**src/rtl/pc_seq_unit.sv**
```systemverilog
// Program-counter unit for the multi-byte-instruction core.
// Holds the architectural PC, forms the sequential successor PC+len, and
// picks the next PC from sequential flow, a branch target, the interrupt
// vector or the saved interrupt return address. A single-level interrupt
// context (saved PC plus RUN/ISR state) lives here as well.
module pc_seq_unit #(
  parameter int          ADDR_W    = 16,
  parameter int          MAX_LEN   = 3,
  parameter logic [31:0] RESET_VEC = 32'h0000_0000,
  parameter logic [31:0] IRQ_VEC   = 32'h0000_0010,
  localparam int         LEN_W     = $clog2(MAX_LEN + 1)
) (
  input  logic              clk,
  input  logic              rst,
  input  logic              stall,
  input  logic [LEN_W-1:0]  instr_len,
  input  logic              branch_taken,
  input  logic [ADDR_W-1:0] branch_target,
  input  logic              iret,
  input  logic              irq_req,
  output logic [ADDR_W-1:0] pc_out,
  output logic [ADDR_W-1:0] pc_seq,
  output logic [ADDR_W-1:0] epc_out,
  output logic              irq_ack,
  output logic              in_isr,
  output logic              wrap,
  output logic              len_err
);

  // Vector addresses reduced to the PC width once, so the datapath never
  // has to deal with the 32-bit parameter form.
  localparam logic [ADDR_W-1:0] RESET_PC = ADDR_W'(RESET_VEC);
  localparam logic [ADDR_W-1:0] IRQ_PC   = ADDR_W'(IRQ_VEC);

  typedef enum logic {
    RUN = 1'b0,
    ISR = 1'b1
  } state_t;

  // An instruction length is usable only in the range 1..MAX_LEN.
  function automatic logic len_legal(input logic [LEN_W-1:0] len);
    return (len != '0) && (len <= LEN_W'(MAX_LEN));
  endfunction

  // Sequential successor at one extra bit of width; the top bit is the
  // carry out of the address space and marks a wrap past 2^ADDR_W-1.
  function automatic logic [ADDR_W:0] seq_add(input logic [ADDR_W-1:0] pc,
                                               input logic [LEN_W-1:0]  len);
    return {1'b0, pc} + (ADDR_W + 1)'(len);
  endfunction

  // Registered architectural state (stage p1) and its next values (p0).
  logic [ADDR_W-1:0] pc_p1,  pc_p0;
  logic [ADDR_W-1:0] epc_p1, epc_p0;
  state_t            state_p1, state_p0;
  logic              irq_ack_p1, irq_ack_p0;
  logic              wrap_p1,    wrap_p0;
  logic              len_err_p1, len_err_p0;

  logic [ADDR_W:0]   seq_sum_p0;
  logic              len_ok_p0;
  logic              irq_take_p0;
  logic              iret_take_p0;

  // ---- stage p0: successor arithmetic and request qualification ----
  // Successor address and qualified requests for the current cycle.
  always_comb begin
    seq_sum_p0   = seq_add(pc_p1, instr_len);
    len_ok_p0    = len_legal(instr_len);
    irq_take_p0  = irq_req && (state_p1 == RUN);
    iret_take_p0 = iret && (state_p1 == ISR);
  end

  // Next-state / next-PC selection; first matching event wins.
  always_comb begin
    pc_p0      = pc_p1;
    epc_p0     = epc_p1;
    state_p0   = state_p1;
    irq_ack_p0 = 1'b0;
    wrap_p0    = 1'b0;
    len_err_p0 = 1'b0;
    if (!stall) begin
      if (irq_take_p0) begin
        // Interrupt beats a same-cycle branch; the return point is the
        // sequential successor even when the length is bogus.
        epc_p0     = seq_sum_p0[ADDR_W-1:0];
        pc_p0      = IRQ_PC;
        state_p0   = ISR;
        irq_ack_p0 = 1'b1;
      end else if (branch_taken) begin
        pc_p0 = branch_target;
      end else if (iret_take_p0) begin
        pc_p0    = epc_p1;
        state_p0 = RUN;
      end else if (!len_ok_p0) begin
        len_err_p0 = 1'b1;
      end else begin
        pc_p0   = seq_sum_p0[ADDR_W-1:0];
        wrap_p0 = seq_sum_p0[ADDR_W];
      end
    end
  end

  // ---- stage p1: architectural registers ----
  // State register; reset wins over stall and every request.
  always_ff @(posedge clk) begin
    if (rst) begin
      pc_p1      <= RESET_PC;
      epc_p1     <= '0;
      state_p1   <= RUN;
      irq_ack_p1 <= 1'b0;
      wrap_p1    <= 1'b0;
      len_err_p1 <= 1'b0;
    end else begin
      pc_p1      <= pc_p0;
      epc_p1     <= epc_p0;
      state_p1   <= state_p0;
      irq_ack_p1 <= irq_ack_p0;
      wrap_p1    <= wrap_p0;
      len_err_p1 <= len_err_p0;
    end
  end

  assign pc_out  = pc_p1;
  assign pc_seq  = seq_sum_p0[ADDR_W-1:0];
  assign epc_out = epc_p1;
  assign irq_ack = irq_ack_p1;
  assign in_isr  = (state_p1 == ISR);
  assign wrap    = wrap_p1;
  assign len_err = len_err_p1;

endmodule

```
**config.mk**
```make
export PLATFORM = asap7
export DESIGN_NAME = pc_seq_unit
export DESIGN_NICKNAME = d
export VERILOG_FILES = /design/src/rtl/pc_seq_unit.sv
export SDC_FILE = /design/constraint.sdc
export NUM_CORES = 1
export LEC_CHECK = 0
export BUFFER_PORTS_ARGS = -buffer_cell BUFx2_ASAP7_75t_R
export CAP_MARGIN = 10
export CORE_MARGIN = 1
export CORE_UTILIZATION = 45
export CORNER = TC
export DETAILED_ROUTE_END_ITERATION = 8
export PLACE_DENSITY = 0.72
export SLEW_MARGIN = 10
export SYNTH_ARGS = -nofsm -noshare
export SYNTH_HDL_FRONTEND = slang
export SYNTH_SLANG_ARGS = --single-unit
export TNS_END_PERCENT = 5
```
**constraint.sdc**
```tcl
# times in ps, capacitances in fF
create_clock -name clk -period 630 [get_ports clk]
set_input_delay 31.5 -clock clk [delete_from_list [all_inputs] [get_ports clk]]
set_output_delay 31.5 -clock clk [all_outputs]
set_load 5 [all_outputs]
```
==> run_results.csv, run 1 <==
group,metric,value,unit
route,wl,772,um
global_routing,grt_first_pass_wirelength,1191,um
hold_path,hp-start,"rst",
finish,mostFrequentLayoutCell,"BUFx2",
status,outcome,"complete, no violations",
cts,clockBufferDepth,2,
cts,cts_setup_buffers,0,
power,vdd_drop_max,0.9646,mV
global_routing,grt_overflow,0,
floorplan,io_pins,76,
placed_design,io_buffers,75,
route,vias_per_cell,6.848,
cts,clkSinkCount,36,
critical_path,rr_endpoint,"epc_out[14]",
cts,path_clk_slew,36,ps
floorplan,die_x,10.57,um
cts,cts-root-buf,"BUFx2",
sta,setup_violations,0,
synthesis,syn_area,33.02,um^2
synthesis,async_flop_share,0,%
synthesis,synth_top_area_share,31.79,%
floorplan,die_area,111.6,um^2
floorplan,rows,31,
sta,period_needed,463.9,ps
placed_design,post-dp-hpwl,566.1,um
cts,numCtsBuffers,5,
sta,max_freq,2156,MHz
global_routing,grt_max_degree,30,
route,vias,2657,
hold_path,hold_class,"in2reg",
synthesis,ys_seq_elements,36,
floorplan,floorplan.initialDensity,46.24,%
sta,slew_viol_final,0,
sta,finalCritPeriodShare,73.64,%
hold_path,worstHoldEndpoint,"pc_out[8]",
synthesis,synthCells,279,
synthesis,ys_seq_area_share,31.79,%
cts,htree_levels,2,
route,drtIter0Drc,67,
critical_path,crit_type,"reg2out",
finish,drive_gt1_share,43.87,%
synthesis,yosysTopAreaCell,"DFFHQNx1",
finish,diodes,0,
synthesis,ys_top_cells_by_area,"DFFHQNx1 32%, OA211x2 8.5%, BUFx2 7.3%, INVx1 6.1%, NAND2x1 5.0%",
power,powerDensity,4445,mW/mm^2
sta,tightest_slew,171.9,ps
floorplan,core_area,71.41,um^2
placed_design,place.gp.congestion,0.5467,
cts,cts_hold_buf,0,
synthesis,syn-num-nets,304,
critical_path,critPathMaxStageDelay,78,ps
power,power,170.2,uW
critical_path,arrival,432,ps
synthesis,synth_warnings,1,
critical_path,start_kind,"flip-flop",
power,leakage,0.03238,uW
critical_path,reg2reg_slack,249,ps
sta,hold_viol_final,0,
critical_path,crit_chain,"INVx1, AND2x2, FAx1, OR5x1, OR3x1, OR4x1, XNOR2x1, BUFx2",
route,wire_per_inst,1.990,um
synthesis,synth_cell_types,32,
hold_path,holdPathStages,2,
floorplan,fp.dieH,10.57,um
synthesis,avgSynthCellArea,0.1184,um^2
job,drv_cap,0,
critical_path,endpoint_kind,"output pin",
critical_path,critPathMaxFanout,7,
global_routing,grt_pass1_vias,2525,
critical_path,critPathBufInv,2,
sta,finClkSkew,5.519,ps
cts,cts_resized,0,
route,drt_pass1_iterations,3,
route,drcViolationCount,0,
global_routing,grtUsageTotal,8.484,%
finish,final_cell_mix,"81 x BUFx2, 46 x INVx1, 36 x DFFHQNx1",
finish,area_delta_synth_final,15.98,%
critical_path,crit_required,599,ps
sta,max-slew-margin-rel,46.28,%
finish,nets,351,
critical_path,slowest_stage,"OR5x1",
sta,tns,0,ps
sta,rsz0062_at_grt,"false",
cts,cts_tree,"done",
synthesis,synth_ff_type,"DFFHQNx1",
cts,clk_latency,54,ps
critical_path,r2r_start,"pc_out[0]",
route,drtAntennaViolNets,0,
critical_path,r2r.worst_path.cells,8,
critical_path,critical_path.top_delay_family,"simple AND/OR/NAND/NOR gates",
[Yosys cell counts, drive strengths merged (5+ instances only)]
cell    number
AND2         7
AND3         6
AO21        13
AO221        7
BUF         35
DFFHQN      36
INV         47
NAND2       19
NOR2         6
OA21         7
OA211       24
OAI21        7
OR2          5
OR3         17
OR4          7
XNOR2       10
[layer usage]
layer,routed length [um],up-vias,GRT usage (%)
M1,-,1029,-
M2,287,1396,18.50
M3,353,183,16.01
M4,92,49,3.687
M5,38,0,3.343
M6,0,0,0
M7,0,-,0
[area by class of cell]
class | count | area, um^2
fillers | 421 | 33.11
flip-flops and latches | 36 | 10.50
repair buffers | 75 | 5.468
multi-input cells | 161 | 17.82
inverters | 47 | 2.070
clock buffers | 7 | 0.6415
well taps | 62 | 1.808
[state kept, by name (all words and copies together), names as in the netlist]
register,cells
wrap,1
epc_out,16
len_err,1
in_isr,1
irq_ack,1
pc_out,16
[how the worst max path moves through the flow]
stage | to | startpoint | cells past startpoint | slack (ps)
global placement | pc_seq[15] | pc_out[0] | 8 | 233
finish | pc_seq[15] | pc_out[0] | 8 | 166
floorplan | pc_seq[15] | pc_out[0] | 9 | 223
global route | pc_seq[15] | pc_out[0] | 8 | 150
CTS | pc_seq[15] | pc_out[0] | 8 | 164
detailed placement | pc_seq[15] | pc_out[0] | 8 | 226
[cell families after synthesis]
| family | after synthesis | share of synthesized area (%) |
|---|---|---|
| AO/OA/AOI/OAI | 73 | 26.40 |
| XOR/XNOR | 12 | 5.916 |
| adder cells (fa/ha/maj) | 1 | 0.6181 |
| buffers and inverters | 82 | 14.26 |
| flip-flops | 36 | 31.79 |
| AND/OR/NAND/NOR | 75 | 21.02 |
[power by group]
group          switching (uW)  internal, uW  leakage, uW
logic                    32.4          22.2       0.0236
clock network            22.3          16.3     0.000716
registers                4.29          72.7      0.00807
[metrics by stage]
| stage | setup slack (ps) | hold WS (ps) | cell area (um^2) | std cells | utilization, % |
|---|---|---|---|---|---|
| after floorplan | 223.1 | 42.08 | 33.02 | 279 | - |
| after global placement | 233.3 | 65.04 | 37.66 | 381 | 52.74 |
| after detailed placement | 226.1 | 65.32 | 37.66 | 381 | 52.74 |
| after CTS | 164.1 | 2.111 | 38.30 | 388 | 53.63 |
| after global routing | 149.5 | 0.08477 | 38.30 | 388 | 53.63 |
| final | 166.1 | 1.258 | 38.30 | 388 | 53.63 |
Power figures use the tool's default switching activity.
==> run 2, diff against run 1 <==
--- a/config.mk
+++ b/config.mk
@@ -5,13 +5,14 @@
 export SDC_FILE = /design/constraint.sdc
 export NUM_CORES = 1
 export LEC_CHECK = 0
+export ABC_AREA = 1
 export BUFFER_PORTS_ARGS = -buffer_cell BUFx2_ASAP7_75t_R
 export CAP_MARGIN = 10
 export CORE_MARGIN = 1
 export CORE_UTILIZATION = 45
 export CORNER = TC
 export DETAILED_ROUTE_END_ITERATION = 8
-export PLACE_DENSITY = 0.72
+export PLACE_DENSITY = 0.74
 export SLEW_MARGIN = 10
 export SYNTH_ARGS = -nofsm -noshare
 export SYNTH_HDL_FRONTEND = slang
==> constraint.sdc (replaced) <==
# times in ps, capacitances in fF
create_clock -name clk -period 406 [get_ports clk]
set_input_delay 20.3 -clock clk [delete_from_list [all_inputs] [get_ports clk]]
set_output_delay 20.3 -clock clk [all_outputs]
set_load 5 [all_outputs]
==> run 2 against run 1 <==
  * Combinational power grew 78%
  * Core utilization grew 2.3 points
  * Worst setup slack lost 150 ps
  * Final cell count grew 10%
  * Register-to-register slack lost 160 ps
  * Global-route usage shrank 0.12 points
  * Synthesized area grew 3.0%
  * Clock-buffer cell count grew 1
  * First-iteration DRC count shrank 70%
  * Critical path type unchanged
  * Largest power group unchanged
  * Highest routed layer unchanged
==> run_results.csv, run 2 <==
group,metric,value,unit
cts,numCtsBuffers,5,
critical_path,r2r_start,"pc_out[0]",
sta,max-slew-margin-rel,45.26,%
critical_path,cp-startpoint,"pc_out[0]",
finish,mostFrequentLayoutCell,"BUFx2",
sta,finalCritPeriodShare,96.69,%
global_routing,grtUsageTotal,8.360,%
floorplan,io_pins,76,
route,wire_per_inst,1.752,um
cts,clockBufferDepth,2,
route,drt_pass1_iterations,3,
finish,fin_util,55.89,%
cts,htree_levels,2,
synthesis,synth_warnings,1,
placed_design,io_buffers,75,
finish,nets,390,
critical_path,start_kind,"flip-flop",
critical_path,crit_type,"reg2out",
synthesis,synth_top_area_share,30.87,%
critical_path,critPathCapture,"pc_seq[13]",
global_routing,grt_max_degree,24,
cts,cts-root-buf,"BUFx2",
synthesis,yosysTopAreaCell,"DFFHQNx1",
critical_path,critPathBufInv,3,
critical_path,path_depth,10,
finish,drive_gt1_share,44.81,%
floorplan,core_area,72.32,um^2
synthesis,async_flop_share,0,%
placed_design,post-dp-hpwl,571.5,um
global_routing,grt_overflow,0,
hold_path,hold_class,"in2reg",
route,vias_per_cell,6.093,
job,drv_cap,0,
synthesis,synth_ff_type,"DFFHQNx1",
critical_path,crit_required,386,ps
sta,period_needed,392.6,ps
synthesis,ys_seq_area_share,30.87,%
placed_design,placed_area,39.12,um^2
critical_path,r2r.worst_path.cells,9,
route,drcViolationCount,0,
global_routing,grt_first_pass_wirelength,1205,um
floorplan,fp.dieH,10.69,um
synthesis,synthCells,301,
finish,diodes,0,
critical_path,rr_endpoint,"pc_out[12]",
synthesis,synth_most_common_cell,"INVx1",
synthesis,ys_seq_elements,36,
power,leakage,0.03470,uW
sta,slew_viol_final,0,
synthesis,synth_cell_types,29,
hold_path,hp-start,"branch_target[12]",
critical_path,endpoint_kind,"output pin",
critical_path,cpMostUsedCell,"INVx1",
floorplan,rows,31,
status,outcome,"complete, no violations",
critical_path,critPathMaxFanout,5,
route,drtIter0Drc,20,
route,vias,2608,
synthesis,syn_area,34.00,um^2
placed_design,place.gp.congestion,0.5357,
critical_path,critical_path.top_delay_family,"simple AND/OR/NAND/NOR gates",
sta,setup_violations,0,
finish,final_cell_mix,"90 x BUFx2, 58 x INVx1, 42 x AO21x1",
floorplan,floorplan.initialDensity,47.02,%
sta,finClkSkew,4.754,ps
synthesis,ys_top_cells_by_area,"DFFHQNx1 31%, OA21x2 11%, AO21x1 11%, AOI21x1 7.9%, INVx1 7.5%",
floorplan,die_x,10.69,um
route,wl,750,um
sta,tightest_slew,175.2,ps
synthesis,avgSynthCellArea,0.1130,um^2
sta,rsz0062_at_grt,"true",
critical_path,crit_chain,"INVx1, AND2x2, FAx1, NOR2x2, NAND3x2, NOR3x1, AOI21x1, OR2x2, INVx1, BUFx2",
critical_path,arrival,372,ps
synthesis,synth_common_cells,"58 x INVx1, 42 x AO21x1, 38 x OA21x2",
global_routing,grt_pass1_vias,2604,
floorplan,die_area,114.3,um^2
power,powerDensity,6776,mW/mm^2
route,drtAntennaViolNets,0,
power,vdd_drop_max,1.518,mV
critical_path,reg2reg_slack,86,ps
finish,fin_area,40.42,um^2
sta,hold_viol_final,0,
critical_path,slowest_stage,"DFFHQNx1",
cts,path_clk_slew,33,ps
sta,max_freq,2547,MHz
finish,num-fill-cells,415,
finish,area_delta_synth_final,18.87,%
synthesis,syn-num-nets,326,
cts,clkSinkCount,36,
cts,cts_resized,0,
cts,cts_tree,"done",
critical_path,critPathMaxStageDelay,61,ps
cts,clk_latency,53,ps
-- run 2: cell types whose count changed in the layout (fill, tap and decap cells not counted), moves of 5 or more --
cell / before / now
AO221x1: 7 / 0
OA211x2: 24 / 4
XNOR2x2: 8 / 1
AO21x1: 13 / 42
XOR2x2: 2 / 10
INVx1: 46 / 58
BUFx2: 81 / 90
AOI21x1: 3 / 23
OR3x1: 17 / 1
NOR2x1: 6 / 12
NAND2x1: 19 / 13
OA21x2: 7 / 38
OR4x1: 7 / 2
-- run 2: tightest hold or removal path, stage by stage --
cell     delay, ps
BUFx2           15
BUFx2           18
AOI21x1         11
AOI21x1         10
-- run 2: what timing repair did --
action	CTS	global route
hold endpoints to repair	7	1
setup endpoints to repair	0	7
setup buffers	0	1
hold buffers	7	1
-- run 2: routing by layer --
metal	global-route usage, %	wire length, um
M6	0	0
M7	0	0
M3	16.75	352
M5	2.438	31
M2	17.46	275
M4	4.111	90
-- run 2: logic make-up after synthesis --
| group | Yosys count | synth area share (%) |
|---|---|---|
| and+or+nand+nor | 45 | 13.51 |
| buffers and inverters | 93 | 15.61 |
| AOI/OAI and AO/OA | 115 | 34.22 |
| adders and majority gates | 1 | 0.6003 |
| DFF | 36 | 30.87 |
| xor gates and xnor gates | 11 | 5.189 |
-- run 2: cell type report --
class,count,area (um^2),area share [%]
multi-input combinational,172,18.20,45.02
timing repair buffer,86,6.313,15.62
tap,62,1.808,4.473
clock buffer,8,0.6269,1.551
inverter,64,2.974,7.359
sequential,36,10.50,25.97
-- run 2: stage by stage --
step	total power, uW	std cells	setup TNS (ps)	hold WS (ps)	setup slack [ps]
floorplan	203.3	301	0	28.95	55.01
global placement	220.7	411	0	47.66	68.18
detailed placement	221.0	411	0	47.77	63.99
CTS	274.5	426	0	2.288	0.2229
global route	282.3	428	-11.24	0.6739	-5.873
finish	273.9	428	0	3.956	13.44
-- run 2: power breakdown --
part / total [uW] / internal (uW) / switching, uW
combinational: 97.6 / 39.5 / 58.0
clock: 56.0 / 21.8 / 34.2
sequential: 120 / 114 / 6.31
total: 274 / 175 / 98.6
-- run 2: worst min-delay path by stage --
stage	end	slack, ps	depth (start not counted)
final	pc_out[12]	4	4
after detailed placement	pc_out[12]	48	3
after global routing	pc_out[14]	0.7	4
after CTS	pc_out[14]	2	4
after floorplan	pc_out[11]	29	2
after global placement	pc_out[15]	48	3
==> run 3, diff against run 2 <==
==> constraint.sdc (replaced) <==
# times in ps, capacitances in fF
create_clock -name clk -period 406 [get_ports clk]
set_input_delay 20.3 -clock clk [delete_from_list [all_inputs] [get_ports clk]]
set_output_delay 20.3 -clock clk [all_outputs]
set_load 10 [all_outputs]
==> run 3 against run 2 <==
  * Largest cell class unchanged
  * Core utilization is 1.9 points higher
  * Largest power group is now combinational logic
  * Via count is 2.6% higher
  * Routed wire length is 2.5% higher
  * Critical endpoint is now pc_seq[7]
  * Combinational power is 26% higher
  * Power is 9.6% higher
==> run_results.csv, run 3 (same netlist as run 2, synthesis figures left out) <==
group,metric,value,unit
status,outcome,"complete, no violations",
critical_path,crit_type,"reg2out",
critical_path,critPathBufInv,4,
power,leakage,0.03729,uW
placed_design,post-dp-hpwl,568.6,um
route,route.m4.wl,91,um
sta,max_freq,2534,MHz
cts,htree_levels,2,
route,drtAntennaViolNets,0,
route,drcViolationCount,0,
finish,area_delta_synth_final,22.98,%
cts,clkSinkCount,36,
sta,max-slew-margin-rel,46.80,%
finish,nets,398,
route,wl_m2,291,um
finish,final-seq-area,10.50,um^2
cts,path_clk_slew,33,ps
route,drtIter0Drc,27,
critical_path,cp-startpoint,"pc_out[0]",
finish,multiInputGateArea,18.52,um^2
critical_path,crit_chain,"INVx2, AND2x2, FAx1, NOR2x2, NAND3x2, BUFx6f, NOR2x1, XOR2x2, INVx1, BUFx6f",
route,wire_per_inst,1.764,um
floorplan,die_x,10.69,um
route,wl,769,um
route,dr_wl_m3,357,um
sta,tns,0,ps
critical_path,critical_path.top_delay_family,"simple AND/OR/NAND/NOR gates",
cts,cts_tree,"done",
critical_path,crit_required,386,ps
job,drv_cap,0,
critical_path,critPathMaxFanout,4,
floorplan,io_pins,76,
route,vias,2676,
power,powerDensity,7176,mW/mm^2
route,vias_per_cell,6.138,
sta,rsz0062_at_grt,"true",
power,power,300.1,uW
sta,slew_viol_final,0,
floorplan,core_area,72.32,um^2
cts,cts-root-buf,"BUFx2",
power,vdd_drop_max,1.867,mV
critical_path,arrival,374,ps
hold_path,hold_class,"in2reg",
sta,fin_ws,11.43,ps
sta,hold_viol_final,0,
sta,finClkSkew,4.062,ps
route,drt_pass1_iterations,3,
finish,num-fill-cells,409,
finish,final_cell_mix,"83 x BUFx2, 57 x INVx1, 42 x AO21x1",
cts,clk_latency,52,ps
critical_path,r2r_start,"pc_out[0]",
global_routing,grt_overflow,0,
sta,finalCritPeriodShare,97.19,%
placed_design,io_buffers,75,
finish,mostFrequentLayoutCell,"BUFx2",
sta,holdWs,2.777,ps
critical_path,endpoint_kind,"output pin",
hold_path,hp-start,"branch_target[14]",
global_routing,grtUsageTotal,8.482,%
finish,drive_gt1_share,47.06,%
critical_path,slowest_stage,"DFFHQNx1",
sta,period_needed,394.6,ps
global_routing,grt_max_degree,24,
floorplan,fp.dieH,10.69,um
placed_design,place_ws,52.47,ps
finish,diodes,0,
floorplan,die_area,114.3,um^2
cts,numCtsBuffers,5,
global_routing,grt_first_pass_wirelength,1219,um
critical_path,start_kind,"flip-flop",
sta,setup_violations,0,
finish,fin_util,57.82,%
sta,tightest_slew,170.2,ps
floorplan,rows,31,
critical_path,critPathMaxStageDelay,65,ps
placed_design,place.gp.congestion,0.5311,
global_routing,grt_pass1_vias,2580,
floorplan,floorplan.initialDensity,47.02,%
cts,clockBufferDepth,2,
critical_path,cpMostUsedCell,"BUFx6f",
-- run 3: changes by cell type in the layout (fill, tap and decap cells not counted), sizes merged --
cell	change
BUF	+8
-- run 3: per-stage QoR --
stage          std cells  area [um^2]
3_5_place_dp         411        39.12
4_1_cts              427        40.34
2_1_floorplan        301        34.00
3_3_place_gp         411        39.12
5_1_grt              436        41.82
6_report             436        41.82
-- run 3: final timing paths --
kind,cells after the start,slack [ps],endpoint
worst max-delay path,10,11,pc_seq[7]
worst min-delay path,4,3,pc_out[14]
worst max register to register,10,77,pc_out[11]
worst min register to register,2,71,epc_out[15]
-- run 3: worst register-to-register path, delay by kind of cell, from the launching register on --
family	cells	stage delay, ps
AND/OR/NAND/NOR	5	145
adder cells (fa/ha/maj)	1	36
flip-flops	1	65
AO/OA/AOI/OAI	2	28
buffers and inverters	2	41
-- run 3: repair_timing --
item	in CTS	in global routing
pin swaps	1	7
gates resized for setup	0	18
endpoints found under the hold margin	7	1
setup buffers	1	8
hold buffers	7	1
endpoints found under the setup margin	6	7
-- run 3: where the power goes --
group / internal [uW] / leakage [uW] / switching, uW / total, uW
clock: 21.8 / 0.000614 / 34.5 / 56.3
combinational: 41.8 / 0.0286 / 81.6 / 123
sequential: 114 / 0.00809 / 6.37 / 120
-- run 3: final cells by class --
class | count | share of cell area [%]
timing repair buffer | 94 | 17.64
sequential | 36 | 25.10
tap | 62 | 4.324
inverter | 64 | 7.148
multi-input combinational | 172 | 44.28
clock buffer | 8 | 1.499
-- run 3: layer usage --
layer / vias up / part of all wire (%) / GRT usage [%]
M2: 1387 / 38 / 18.78
M3: 158 / 46 / 16.33
M5: 2 / 3.8 / 2.251
M1: 1086 / - / -
M7: - / 0 / 0
M4: 43 / 12 / 4.039
M6: 0 / 0 / 0
